[src/rtl/pcbranch_unit.sv]
// Program-counter sequencer: each cycle it registers either base+STEP or base+OFFSET, chosen by the branch class.
// Optional build macro PCBRANCH_EXT_BASE_EN selects the external PC input as the base instead of the internal register.
module pcbranch_unit #(
  parameter int              XLEN     = 32,
  parameter logic [XLEN-1:0] RESET_PC = '0,
  parameter int              STEP     = 4
) (
  input  logic            CLK,
  input  logic            RST_N,
  input  logic [XLEN-1:0] PC,
  input  logic [XLEN-1:0] OFFSET,
  input  logic [2:0]      FUNCT_THREE,
  input  logic            Z,
  input  logic            N,
  output logic [XLEN-1:0] NEXTPC
);

  typedef enum logic [2:0] {
    BR_BEQ  = 3'b000,
    BR_BNE  = 3'b001,
    BR_JUMP = 3'b010,
    BR_NONE = 3'b011,
    BR_BLT  = 3'b100,
    BR_BGE  = 3'b101,
    BR_BLTU = 3'b110,
    BR_BGEU = 3'b111
  } br_class_e;

  localparam logic [XLEN-1:0] STEP_W = XLEN'(STEP);

  // Power-up value lets the block sequence correctly with RST_N tied high.
  logic [XLEN-1:0] pc_q = RESET_PC;
  logic [XLEN-1:0] pc_d;
  logic [XLEN-1:0] base;
  logic            taken;

`ifdef PCBRANCH_EXT_BASE_EN
  assign base = PC;
`else
  logic unused_pc;
  assign unused_pc = ^PC;
  assign base      = pc_q;
`endif

  // Unsigned compares arrive on N as well, so signed and unsigned pairs decode alike.
  always_comb begin
    taken = 1'b0;
    case (FUNCT_THREE)
      BR_BEQ:  taken = Z;
      BR_BNE:  taken = !Z;
      BR_JUMP: taken = 1'b1;
      BR_NONE: taken = 1'b0;
      BR_BLT:  taken = N;
      BR_BGE:  taken = !N;
      BR_BLTU: taken = N;
      BR_BGEU: taken = !N;
      default: taken = 1'bx;
    endcase
  end

  always_comb begin
    pc_d = base + STEP_W;
    if (taken) begin
      pc_d = base + OFFSET;
    end
  end

  always_ff @(posedge CLK) begin
    if (!RST_N) begin
      pc_q <= RESET_PC;
    end else begin
      pc_q <= pc_d;
    end
  end

  assign NEXTPC = pc_q;

endmodule

[config.mk]
export PLATFORM = asap7
export DESIGN_NAME = pcbranch_unit
export DESIGN_NICKNAME = d
export VERILOG_FILES = /design/src/rtl/pcbranch_unit.sv
export SDC_FILE = /design/constraint.sdc
export NUM_CORES = 1
export LEC_CHECK = 0
export ABC_AREA = 0
export BUFFER_PORTS_ARGS = -buffer_cell BUFx2_ASAP7_75t_R
export CORE_MARGIN = 1
export CORE_UTILIZATION = 48
export CORNER = TC
export DETAILED_ROUTE_END_ITERATION = 10
export HOLD_SLACK_MARGIN = 6.0
export PLACE_DENSITY = 0.77
export REMOVE_ABC_BUFFERS = 1
export SLEW_MARGIN = 20
export SYNTH_ARGS = -nofsm -noshare
export SYNTH_HDL_FRONTEND = slang
export SYNTH_SLANG_ARGS = --single-unit
[constraint.sdc]
# times in ps, capacitances in fF
create_clock -name CLK -period 600 [get_ports CLK]
set_input_delay 0 -clock CLK [delete_from_list [all_inputs] [get_ports CLK]]
set_output_delay 0 -clock CLK [all_outputs]
set_load 2 [all_outputs]
# ---- Word level (Yosys, flattened, before mapping)
# Index checks and enable logic that the tools add are counted.
dict set report totals {
  register_bits 32
  output_inout_bits 32
  inputBits 71
}
dict set report classes {
  n_reduce_logical 5
  add_sub_neg 2
  mux 2
  n_eq_ne 7
}
# operator n
set ops {}
lappend ops {{$add A32 B3 Y32 const B} 1}
lappend ops {{$add A32 B32 Y32} 1}
lappend ops {{$mux W32} 1}
lappend ops {{$eq A3 B3 Y1 const B} 4}
lappend ops {{$eq A3 B2 Y1 const B} 2}
lappend ops {{$pmux W1 S6} 1}
lappend ops {{$reduce_or A2 Y1} 2}
lappend ops {{$eq A3 B1 Y1 const B} 1}
lappend ops {{$logic_not A3 Y1} 1}
lappend ops {{$logic_not A1 Y1} 2}

# ---- Depth between registers and ports, before layout
# Gate-level depths: netlist of the first run.
dict set report depth {
  depth_word 4
  mapped_depth 11
  depth_no_buf 11
}

# ---- Worst setup path after synthesis of the first run
# Ideal clock, no wire load.
dict set report synth_timing {
  path_kind {register to register}
  from {register pc_q[4] (netlist: NEXTPC[4])}
  to {register pc_q[31] (netlist: NEXTPC[31])}
  t_arrival_ps 448.8
  setup_slack_ps 145.5
  period_less_slack_ps 454.5
  n_path_buf 1
  setup_time_ps 5.7
  path_stages_with_launch 11
  path_cell_list {DFFHQNx1 BUFx4f OR5x1 OR5x1 OR3x1 OR5x1 OR2x2 OR3x1 AO221x1 OA31x2 OA21x2}
}
dict set report synth_via {
  elab_chain_len 2
  word_cells_on_any_way 3
  cone_classes {2 x add/sub; 1 x mux}
}
# item line
set synth_rtl {}
lappend synth_rtl {{from (decl)} 32} ;# logic [XLEN-1:0] pc_q = RESET_PC;
lappend synth_rtl {{from (signal assigned)} 72} ;# pc_q <= pc_d;
lappend synth_rtl {{$add A32 B3 Y32 / $add A32 B32 Y32 (equally long branches)} {62, 64}}
lappend synth_rtl {{$mux W32 *} 63} ;# if (taken) begin
# Mark *: on every way between the ends. The rest lies on a longest branch, timed or not.
# A chain may end at the register's enable or synchronous reset.

# ---- Worst setup path in the final report of the first run
dict set report layout_timing {
  from {register pc_q[2] (netlist: NEXTPC[2])}
  to {register pc_q[31] (netlist: NEXTPC[31])}
}
# Same word-level chain as after synthesis.

==> results of run 1 <==
==> power groups by stage <==
stage / Sequential [µW] / Clock (µW) / Combinational (µW)
final: 113 / 46.8 / 289
after global routing: 114 / 49.7 / 300
after CTS: 112 / 47.5 / 288
after detailed placement: 115 / 0 / 286
after global placement: 114 / 0 / 284
after floorplan: 111 / 0 / 239
==> worst reg2reg max path: cells and delay by family (launching register included) <==
kind	cells	stage delay (ps)
AO/OA/AOI/OAI	3	85
flip-flops	1	87
AND/OR/NAND/NOR	6	339
==> cells in the mapped netlist (8+ instances only) <==
cell type / count
NAND2x1: 31
BUFx2: 23
AND3x1: 21
XNOR2x2: 54
AO21x1: 37
NOR2x1: 8
OA21x2: 25
AND2x2: 76
OA31x2: 8
OAI21x1: 18
DFFHQNx1: 32
OR2x2: 12
INVx1: 67
OR3x1: 27
OR4x1: 8
AND4x1: 17
AO22x1: 11
OA211x2: 14
MAJx2: 15
AO221x1: 12
AOI21x1: 8
==> area by class of cell <==
cell class	instances	area (µm²)
well taps	86	2.51
clock buffers	7	0.787
repair buffers	74	5.39
fillers	743	62.7
flip-flops and latches	32	9.33
multi-input cells	454	52.4
inverters	67	2.93
==> kinds of logic (layout without fill, tap and decap cells) <==
logic type / Yosys count / after routing / synth area share, %
xor+xnor: 58 / 58 / 14.0
flops: 32 / 32 / 14.0
buf+inv: 91 / 148 / 7.10
simple gates: 217 / 217 / 30.4
compound gates: 163 / 163 / 31.2
fa+ha+maj: 16 / 16 / 3.27
==> how the worst max path moves through the flow <==
stage / start / end / slack (ps)
detailed placement: NEXTPC[2] / NEXTPC[31] / 92
floorplan: NEXTPC[2] / NEXTPC[31] / 137
global route: NEXTPC[2] / NEXTPC[31] / 78
global placement: NEXTPC[2] / NEXTPC[31] / 99
finish: NEXTPC[2] / NEXTPC[31] / 86
CTS: NEXTPC[2] / NEXTPC[31] / 92
==> metal layers <==
metal | global-route usage (%) | share of wire [%]
M2 | 21.4 | 37
M5 | 2.14 | 2.5
M7 | 0 | 0
M3 | 20.0 | 50
M6 | 0 | 0
M4 | 2.38 | 10
==> through the flow <==
| step | instances | hold WS (ps) |
|---|---|---|
| 3_3_place_gp | 709 | 44.7 |
| 4_1_cts | 720 | 7.46 |
| 3_5_place_dp | 709 | 47.2 |
| 5_1_grt | 720 | 8.38 |
| 6_report | 720 | 9.97 |
| 2_1_floorplan | 553 | 1.85 |
==> timing repair <==
| item | CTS | global route |
|---|---|---|
| endpoints found under the setup margin | 0 | 0 |
| hold buffers | 4 | 0 |
| hold endpoints to repair | 3 | 0 |
==> summary.txt, run 1 <==
Worst setup path
  – Critical R2R Launch: NEXTPC[2]
  – Worst Reg-to-Reg Cells: 9
  – Worst setup EP type: register
  – Critical Path Start Type: register
  – Flop2flop setup slack: 86 ps
  – Cell breakdown of the critical path: OR5x1 -> OR5x1 -> OR3x1 -> OR5x1 -> OR2x2 -> OR3x1 -> AO221x1 -> OA31x2 -> OA21x2
  – Slowest cell on the critical path: DFFHQNx1
  – Worst stage delay on the critical path: 87 ps
  – Crit-path max FO: 12
  – Crit path depth: 9
  – Critical Path AT: 567 ps
  – CP bufs+invs: 0
  – Critical path class: register to register
  – Critical Path RT: 654 ps
  – Crit-path most repeated cell: OR5x1
  – R2R Path End: NEXTPC[31]
  – Critical path's top delay family: simple AND/OR/NAND/NOR gates

STA
  – Rel. slew slack: 36.6%
  – Final setup fails: 0
  – Final min period: between 500 and 600 ps
  – RSZ-0062 raised after global routing: no
  – Final WS setup: 86.2 ps
  – Least-Margin Pin Slew: 203 ps
  – Slew Limit Fails: 0
  – Tcrit/Tclk final: 85.6%
  – Setup TNS: 0 ps
  – Final Skew: roughly 3.4 ps
  – Final Hold Viols: 0
  – Fmax: between 1.5 and 2 GHz

Power
  – Comb pwr share: ~64%
  – NetSw: 187 µW
  – Leak pwr: 0.0607 µW
  – Clock Power Share: between 10% and 20%
  – Int Power: 261 µW
  – Seq pwr share: 25.1%
  – Pwr Total: approximately 450 µW
  – Cell area power density: 6100 mW/mm²
  – Peak supply drop: 1480 µV
  – Switching share of power: 41.8%

Floorplan
  – Die height: 13.8 µm
  – Initial Utilization: 48.9%
  – Die width: 13.8 µm
  – Core area: 136 µm²
  – Io pins: between 100 and 150
  – DIE AREA: 190 µm²
  – Num rows: 43

Clock tree
  – Post_cts resized: 0
  – Clk slew on worst S/H paths: around 22 ps
  – CTS Root Buffer Type: BUFx4
  – CTS Buf Count: 5
  – CTS Buffer Depth: 2
  – CTS tree: done
  – Post-CTS Setup Bufs: 0
  – Max H-tree Level: 2
  – CTS sink cnt: 32
  – Worst-Skew Late Latency: 56 ps

Run
  – Max-cap violation count: 0

Min path
  – WHS Path Cells: 4
  – HP Class: input port to register
  – Worst hold path endpoint: NEXTPC[29]
  – Hold wc startpoint: OFFSET[29]

GRT
  – Remaining Overflow, GRT: 0
  – First-pass GRT wire length: 2430 µm
  – Largest net degree at the start of global routing: 47
  – Vias in the first global route: 5,322
  – Gr usage total: 9.53%

Drt
  – DRT M2 WL: 559 µm
  – Routed wl M3: between 700 and 800 µm
  – Vias per cell: 7.69
  – WL per Instance: 2.09 µm
  – M4 wire length: 150 µm
  – Via count: 5,535
  – Total Wirelength: 1500 µm
  – DRT Pass-1 Iters: 4
  – 1st-iter DRT viols: 123
  – Final ANT Viol Nets: 0
  – Number of remaining DRC errors: 0

Yosys
  – Dominant cells by area after synthesis: DFFHQNx1 14%, XNOR2x2 13%, AND2x2 10%, AO21x1 4.9%, INVx1 4.4%
  – Ys flop type: DFFHQNx1
  – Synthesized area: 66.5 µm²
  – Ys async rst share: 0%
  – Post-synth top area share: 14.0%
  – Yosys warnings: 1
  – Register area share after synthesis: ~14%
  – Synth unique cells: 37
  – Syn Area/Cell: between 0.1 and 0.15 µm²
  – Syn Inst Count: 577
  – Top cell type by total area after synthesis: DFFHQNx1
  – Register bit total from synthesis: 32

Final layout
  – Design area: 73.4 µm²
  – Largest register FFs: 32
  – Layout net count: 706
  – Most common cell after layout, fill and taps aside: AND2x2
  – N_diodes: 0
  – Layout cell share with drive strength beyond 1: 47.2%
  – Final core utilization: 53.9%
  – Layout Area Growth over Synthesis: 10.4%
  – Most frequent cells in the layout: 76 x AND2x2, 75 x BUFx2, 67 x INVx1

Run status
  – Status: finished, final reports clean

Placement
  – Placed wire-length estimate: 1180 µm
  – Setup WS pre-CTS: 92.2 ps
  – Gpl congestion: ~0.58
  – Port Buffers: 70
  – Dpl cell area: 72.3 µm²
Power figures use the tool's default switching activity.
==> inputs of run 2 (changes only) <==
--- a/config.mk
+++ b/config.mk
@@ -7,12 +7,12 @@
 export LEC_CHECK = 0
 export ABC_AREA = 0
 export BUFFER_PORTS_ARGS = -buffer_cell BUFx2_ASAP7_75t_R
-export CORE_MARGIN = 1
+export CORE_MARGIN = 2
 export CORE_UTILIZATION = 48
 export CORNER = TC
 export DETAILED_ROUTE_END_ITERATION = 10
 export HOLD_SLACK_MARGIN = 6.0
-export PLACE_DENSITY = 0.77
+export PLACE_DENSITY = 0.82
 export REMOVE_ABC_BUFFERS = 1
 export SLEW_MARGIN = 20
 export SYNTH_ARGS = -nofsm -noshare
==> run 2 against run 1 <==
Effect of this change: non-clock buffer count rose by 4; critical endpoint unchanged; clock-buffer cell count stayed put; routed wire length is 6.7% higher; largest power group unchanged; clock power barely moved; clock skew grew 0.48 ps; register-to-register slack better by 3 ps; worst setup slack improved by 3.1 ps; critical path depth unchanged.
==> summary.txt, run 2 (synthesis gave the netlist of run 1 again) <==
Run status
  – Status: finished, final reports clean

Final layout
  – Layout net count: 710
  – Layout Area Growth over Synthesis: 10.9%
  – Non-Filler Instances: 725
  – Layout cell share with drive strength beyond 1: a little under half
  – Multi-input gate area: 52.4 µm²
  – Final core utilization: 54.2%
  – Most common cell after layout, fill and taps aside: BUFx2
  – # fillers: 704
  – Largest register FFs: 32
  – Reg area: 9.33 µm²
  – Most frequent cells in the layout: 77 x BUFx2, 76 x AND2x2, 67 x INVx1
  – N_diodes: 0

Worst setup path
  – R2R Path End: NEXTPC[31]
  – Crit path capture: NEXTPC[31]
  – Critical Path Start Type: register
  – Worst stage delay on the critical path: ~87 ps
  – CP bufs+invs: 0
  – Worst setup EP type: register
  – Critical path class: register to register
  – Critical R2R Launch: NEXTPC[2]
  – Flop2flop setup slack: approximately 89 ps
  – Crit path depth: 9
  – Crit. Startpoint: NEXTPC[2]
  – Crit-path max FO: 12
  – Crit-path most repeated cell: OR5x1
  – Critical Path AT: ~570 ps
  – Slowest cell on the critical path: DFFHQNx1
  – Worst Reg-to-Reg Cells: 9
  – Critical path's top delay family: simple AND/OR/NAND/NOR gates
  – Cell breakdown of the critical path: OR5x1 -> OR5x1 -> OR3x1 -> OR5x1 -> OR2x2 -> OR3x1 -> AO221x1 -> OA31x2 -> OA21x2
  – Critical Path RT: 657 ps

STA
  – Final min period: just over 500 ps
  – Final Skew: 3.91 ps
  – Setup TNS: 0 ps
  – RSZ-0062 raised after global routing: no
  – Slew Limit Fails: 0
  – Rel. slew slack: a little under 40%
  – Final setup fails: 0
  – Tcrit/Tclk final: between 80% and 90%
  – Final Hold Viols: 0
  – Least-Margin Pin Slew: 196 ps
  – Fmax: roughly 2.0 GHz

GRT
  – Largest net degree at the start of global routing: 47
  – Gr usage total: 7.59%
  – Remaining Overflow, GRT: 0
  – Vias in the first global route: 5,166
  – First-pass GRT wire length: between 2000 and 2500 µm

Placement
  – Gpl congestion: around 0.59
  – Cell Count Post-Placement: 710
  – Port Buffers: 70
  – Placed wire-length estimate: about 1300 µm

Power
  – Cell area power density: 6110 mW/mm²
  – Leak pwr: 0.0610 µW
  – Peak supply drop: 1610 µV

Floorplan
  – Initial Utilization: 48.9%
  – Num rows: 43
  – Io pins: about 100
  – DIE AREA: 249 µm²
  – Die height: 15.8 µm
  – Core area: between 100 and 150 µm²
  – Die width: 15.8 µm

Drt
  – 1st-iter DRT viols: 134
  – Total Wirelength: roughly 1600 µm
  – WL per Instance: 2.21 µm
  – Number of remaining DRC errors: 0
  – Final ANT Viol Nets: 0
  – Vias per cell: 7.80
  – Via count: 5,658
  – DRT Pass-1 Iters: 4

Clock tree
  – CTS sink cnt: 32
  – CTS Buffer Depth: 2
  – CTS tree: done
  – Worst-Skew Late Latency: 58 ps
  – Post_cts resized: 0
  – Clk slew on worst S/H paths: roughly 23 ps
  – CTS Buf Count: 5
  – CTS Root Buffer Type: BUFx4
  – Max H-tree Level: 2

Run
  – Max-cap violation count: 0

Min path
  – WHS Path Cells: 4
  – HP Class: input port to register
[run 2: changes by cell type in the layout (fill, tap and decap cells not counted)]
cell    delta
BUFx3      +1
BUFx4f     +2
BUFx10     -1
INVx3      +1
BUFx2      +2
[run 2: worst min path at each step]
| stage | from | end |
|---|---|---|
| 2_1_floorplan | RST_N | NEXTPC[0] |
| 3_3_place_gp | OFFSET[0] | NEXTPC[0] |
| 3_5_place_dp | OFFSET[0] | NEXTPC[0] |
| 4_1_cts | OFFSET[1] | NEXTPC[1] |
| 5_1_grt | OFFSET[1] | NEXTPC[1] |
| 6_report | OFFSET[1] | NEXTPC[1] |
[run 2: area by class of cell]
cell class / instances / area share [%]
inverters: 67 / 3.97
well taps: 86 / 3.40
repair buffers: 78 / 7.73
clock inverters: 1 / 0.0989
flip-flops and latches: 32 / 12.7
multi-input cells: 454 / 71.1
clock buffers: 7 / 1.01
[run 2: per-stage QoR]
step | area, µm² | hold WS [ps] | power [µW] | setup slack [ps]
final | 73.7 | 9.63 | 450 | 89.3
after global routing | 73.7 | 8.13 | 467 | 75.8
after global placement | 72.4 | 44.7 | 398 | 101
after CTS | 73.7 | 8.39 | 449 | 93.3
after detailed placement | 72.4 | 47.0 | 403 | 97.2
after floorplan | 64.7 | 1.85 | 350 | 137
[run 2: repair_timing]
item | in CTS | in global routing
hold buffers | 7 | 0
hold endpoints to repair | 5 | 0
setup buffers | 0 | 0
[run 2: layer usage]
layer / track usage, % / share of wire [%] / routed length (µm) / vias to the layer above
M1: - / - / - / 2172
M2: 16.9 / 37 / 600 / 3050
M3: 15.5 / 49 / 779 / 387
M4: 2.54 / 12 / 185 / 49
M5: 1.69 / 2.4 / 39 / 0
M6: 0 / 0 / 0 / 0
M7: 0 / 0 / 0 / -
[run 2: worst reg2reg max path: stages (launching register included)]
cell      delay (ps)
DFFHQNx1          87
OR5x1             70
OR5x1             70
OR3x1             58
OR5x1             67
OR2x2             35
OR3x1             37
AO221x1           36
OA31x2            26
OA21x2            24
[run 2: where the power goes]
group / switching (µW) / internal (µW) / total [µW]
logic: 140 / 150 / 290
clock network: 25.4 / 21.8 / 47.1
registers: 25.2 / 87.5 / 113
total: 191 / 259 / 450
==> inputs of run 3 (changes only) <==
--- a/config.mk
+++ b/config.mk
@@ -7,6 +7,7 @@
 export LEC_CHECK = 0
 export ABC_AREA = 0
 export BUFFER_PORTS_ARGS = -buffer_cell BUFx2_ASAP7_75t_R
+export CORE_ASPECT_RATIO = 1.5
 export CORE_MARGIN = 2
 export CORE_UTILIZATION = 48
 export CORNER = TC
==> run 3 against run 2 <==
Effect of this change: flip-flop and latch count did not move; sequential share of layout area barely moved; highest routed layer is now M7; sequential power barely moved; first-iteration DRC count fell by 29%.
==> summary.txt, run 3 (synthesis gave the netlist of run 1 again) <==
Worst setup path
  – Worst setup EP type: register
  – Critical R2R Launch: NEXTPC[2]
  – Worst Reg-to-Reg Cells: 9
  – CP bufs+invs: 0
  – Critical Path AT: around 570 ps
  – Crit-path most repeated cell: OR5x1
  – Cell breakdown of the critical path: OR5x1 -> OR5x1 -> OR3x1 -> OR5x1 -> OR2x2 -> OR3x1 -> AO221x1 -> OA31x2 -> OA21x2
  – Worst stage delay on the critical path: 86 ps
  – Critical path class: register to register
  – Critical path's top delay family: simple AND/OR/NAND/NOR gates
  – R2R Path End: NEXTPC[31]
  – Crit-path max FO: 12
  – Critical Path Start Type: register
  – Flop2flop setup slack: 83 ps
  – Slowest cell on the critical path: DFFHQNx1
  – Critical Path RT: 653 ps

STA
  – Final setup fails: 0
  – Final Hold Viols: 0
  – Final hold slack: between 8 and 9 ps
  – Final Skew: 3.31 ps
  – Slew Limit Fails: 0
  – Tcrit/Tclk final: 86.1%
  – RSZ-0062 raised after global routing: no
  – Least-Margin Pin Slew: 199 ps
  – Setup TNS: 0 ps
  – Final min period: 517 ps
  – Rel. slew slack: a little under two fifths
  – Fmax: 1.94 GHz

Drt
  – Number of remaining DRC errors: 0
  – DRT Pass-1 Iters: 4
  – Max layer used: M7
  – Via count: 5,471
  – Final ANT Viol Nets: 0
  – Total Wirelength: roughly 1600 µm
  – WL per Instance: 2.24 µm
  – DRT M2 WL: between 500 and 600 µm
  – 1st-iter DRT viols: 95
  – Routed wl M3: 929 µm
  – Vias per cell: 7.42
  – M4 wire length: 153 µm

Final layout
  – # fillers: 749
  – Non-Filler Instances: 737
  – Multi-input gate area: 52.4 µm²
  – Most frequent cells in the layout: 76 x AND2x2, 74 x BUFx2, 67 x INVx1
  – Largest register FFs: 32
  – Reg area: ~9.3 µm²
  – Layout cell share with drive strength beyond 1: 47.1%
  – Layout Area Growth over Synthesis: 11.1%
  – N_diodes: 0
  – Most common cell after layout, fill and taps aside: AND2x2
  – Final core utilization: 55.0%
  – Layout net count: 705

Floorplan
  – Io pins: 103
  – Num rows: 52
  – Die height: 18.4 µm
  – Core area: 134 µm²
  – Initial Utilization: 49.6%
  – Die width: between 10 and 15 µm
  – DIE AREA: 251 µm²

GRT
  – First-pass GRT wire length: between 2000 and 3000 µm
  – Gr usage total: 7.70%
  – Remaining Overflow, GRT: 0
  – Largest net degree at the start of global routing: 47
  – Vias in the first global route: 5,356

Run
  – Max-cap violation count: 0

Min path
  – Hold wc startpoint: OFFSET[27]
  – WHS Path Cells: 4
  – HP Class: input port to register
  – Worst hold path endpoint: NEXTPC[27]

Placement
  – Cell Count Post-Placement: 727
  – Gpl congestion: roughly 0.61
  – Placed wire-length estimate: around 1300 µm
  – Port Buffers: 70

Clock tree
  – CTS tree: done
  – CTS Buf Count: 5
  – Max H-tree Level: 2
  – CTS Buffer Depth: 2
  – Clk slew on worst S/H paths: between 20 and 25 ps
  – Worst-Skew Late Latency: 56 ps
  – CTS Root Buffer Type: BUFx4
  – CTS sink cnt: 32

Power
  – Peak supply drop: about 1700 µV
  – Leak pwr: 0.0606 µW
  – Cell area power density: 6090 mW/mm²

Run status
  – Status: finished, final reports clean
## run 3: how the worst max path moves through the flow
stage	slack, ps	endpoint	start	cells after the start
2_1_floorplan	137	NEXTPC[31]	NEXTPC[2]	9
3_3_place_gp	95	NEXTPC[31]	NEXTPC[2]	9
3_5_place_dp	87	NEXTPC[31]	NEXTPC[2]	9
4_1_cts	87	NEXTPC[31]	NEXTPC[2]	9
5_1_grt	75	NEXTPC[31]	NEXTPC[2]	9
6_report	83	NEXTPC[31]	NEXTPC[2]	9
## run 3: through the flow
stage	total power (µW)	cell area, µm²	setup slack, ps
4_1_cts	449	73.8	86.6
6_report	450	73.8	83.5
2_1_floorplan	350	64.7	137
3_5_place_dp	403	72.8	86.8
5_1_grt	465	73.8	75.1
3_3_place_gp	399	72.8	94.9
## run 3: power by group
part           internal, µW  switching (µW)  leakage, µW
logic                   150             141       0.0524
registers              87.5            24.9      0.00724
clock network          23.7            23.3     0.000972
## run 3: repair_timing
| action | CTS | global route |
|---|---|---|
| resized for setup | 0 | 0 |
| endpoints found under the hold margin | 2 | 0 |
| hold buffers | 3 | 0 |
| endpoints found under the setup margin | 0 | 0 |
| setup buffers | 0 | 0 |
## run 3: routing by layer
layer,global-route usage (%),vias up
M1,-,2161
M2,13.6,2943
M3,18.6,310
M4,2.35,53
M5,2.02,2
M6,0,2
M7,0.157,-
## run 3: layout make-up
cell class / count / share of cell area [%]
Timing Repair Buffer: 73 / 7.21
Tap cell: 104 / 4.11
Multi-Input combinational cell: 454 / 71.0
Clock buffer: 7 / 1.07
Inverter: 67 / 3.97
Sequential cell: 32 / 12.6
## run 3: worst min-delay path, delay by kind of cell
kind / cells / cell delay, ps
AOI/OAI and AO/OA: 2 / 33
xor gates and xnor gates: 1 / 29
buffers and inverters: 1 / 18
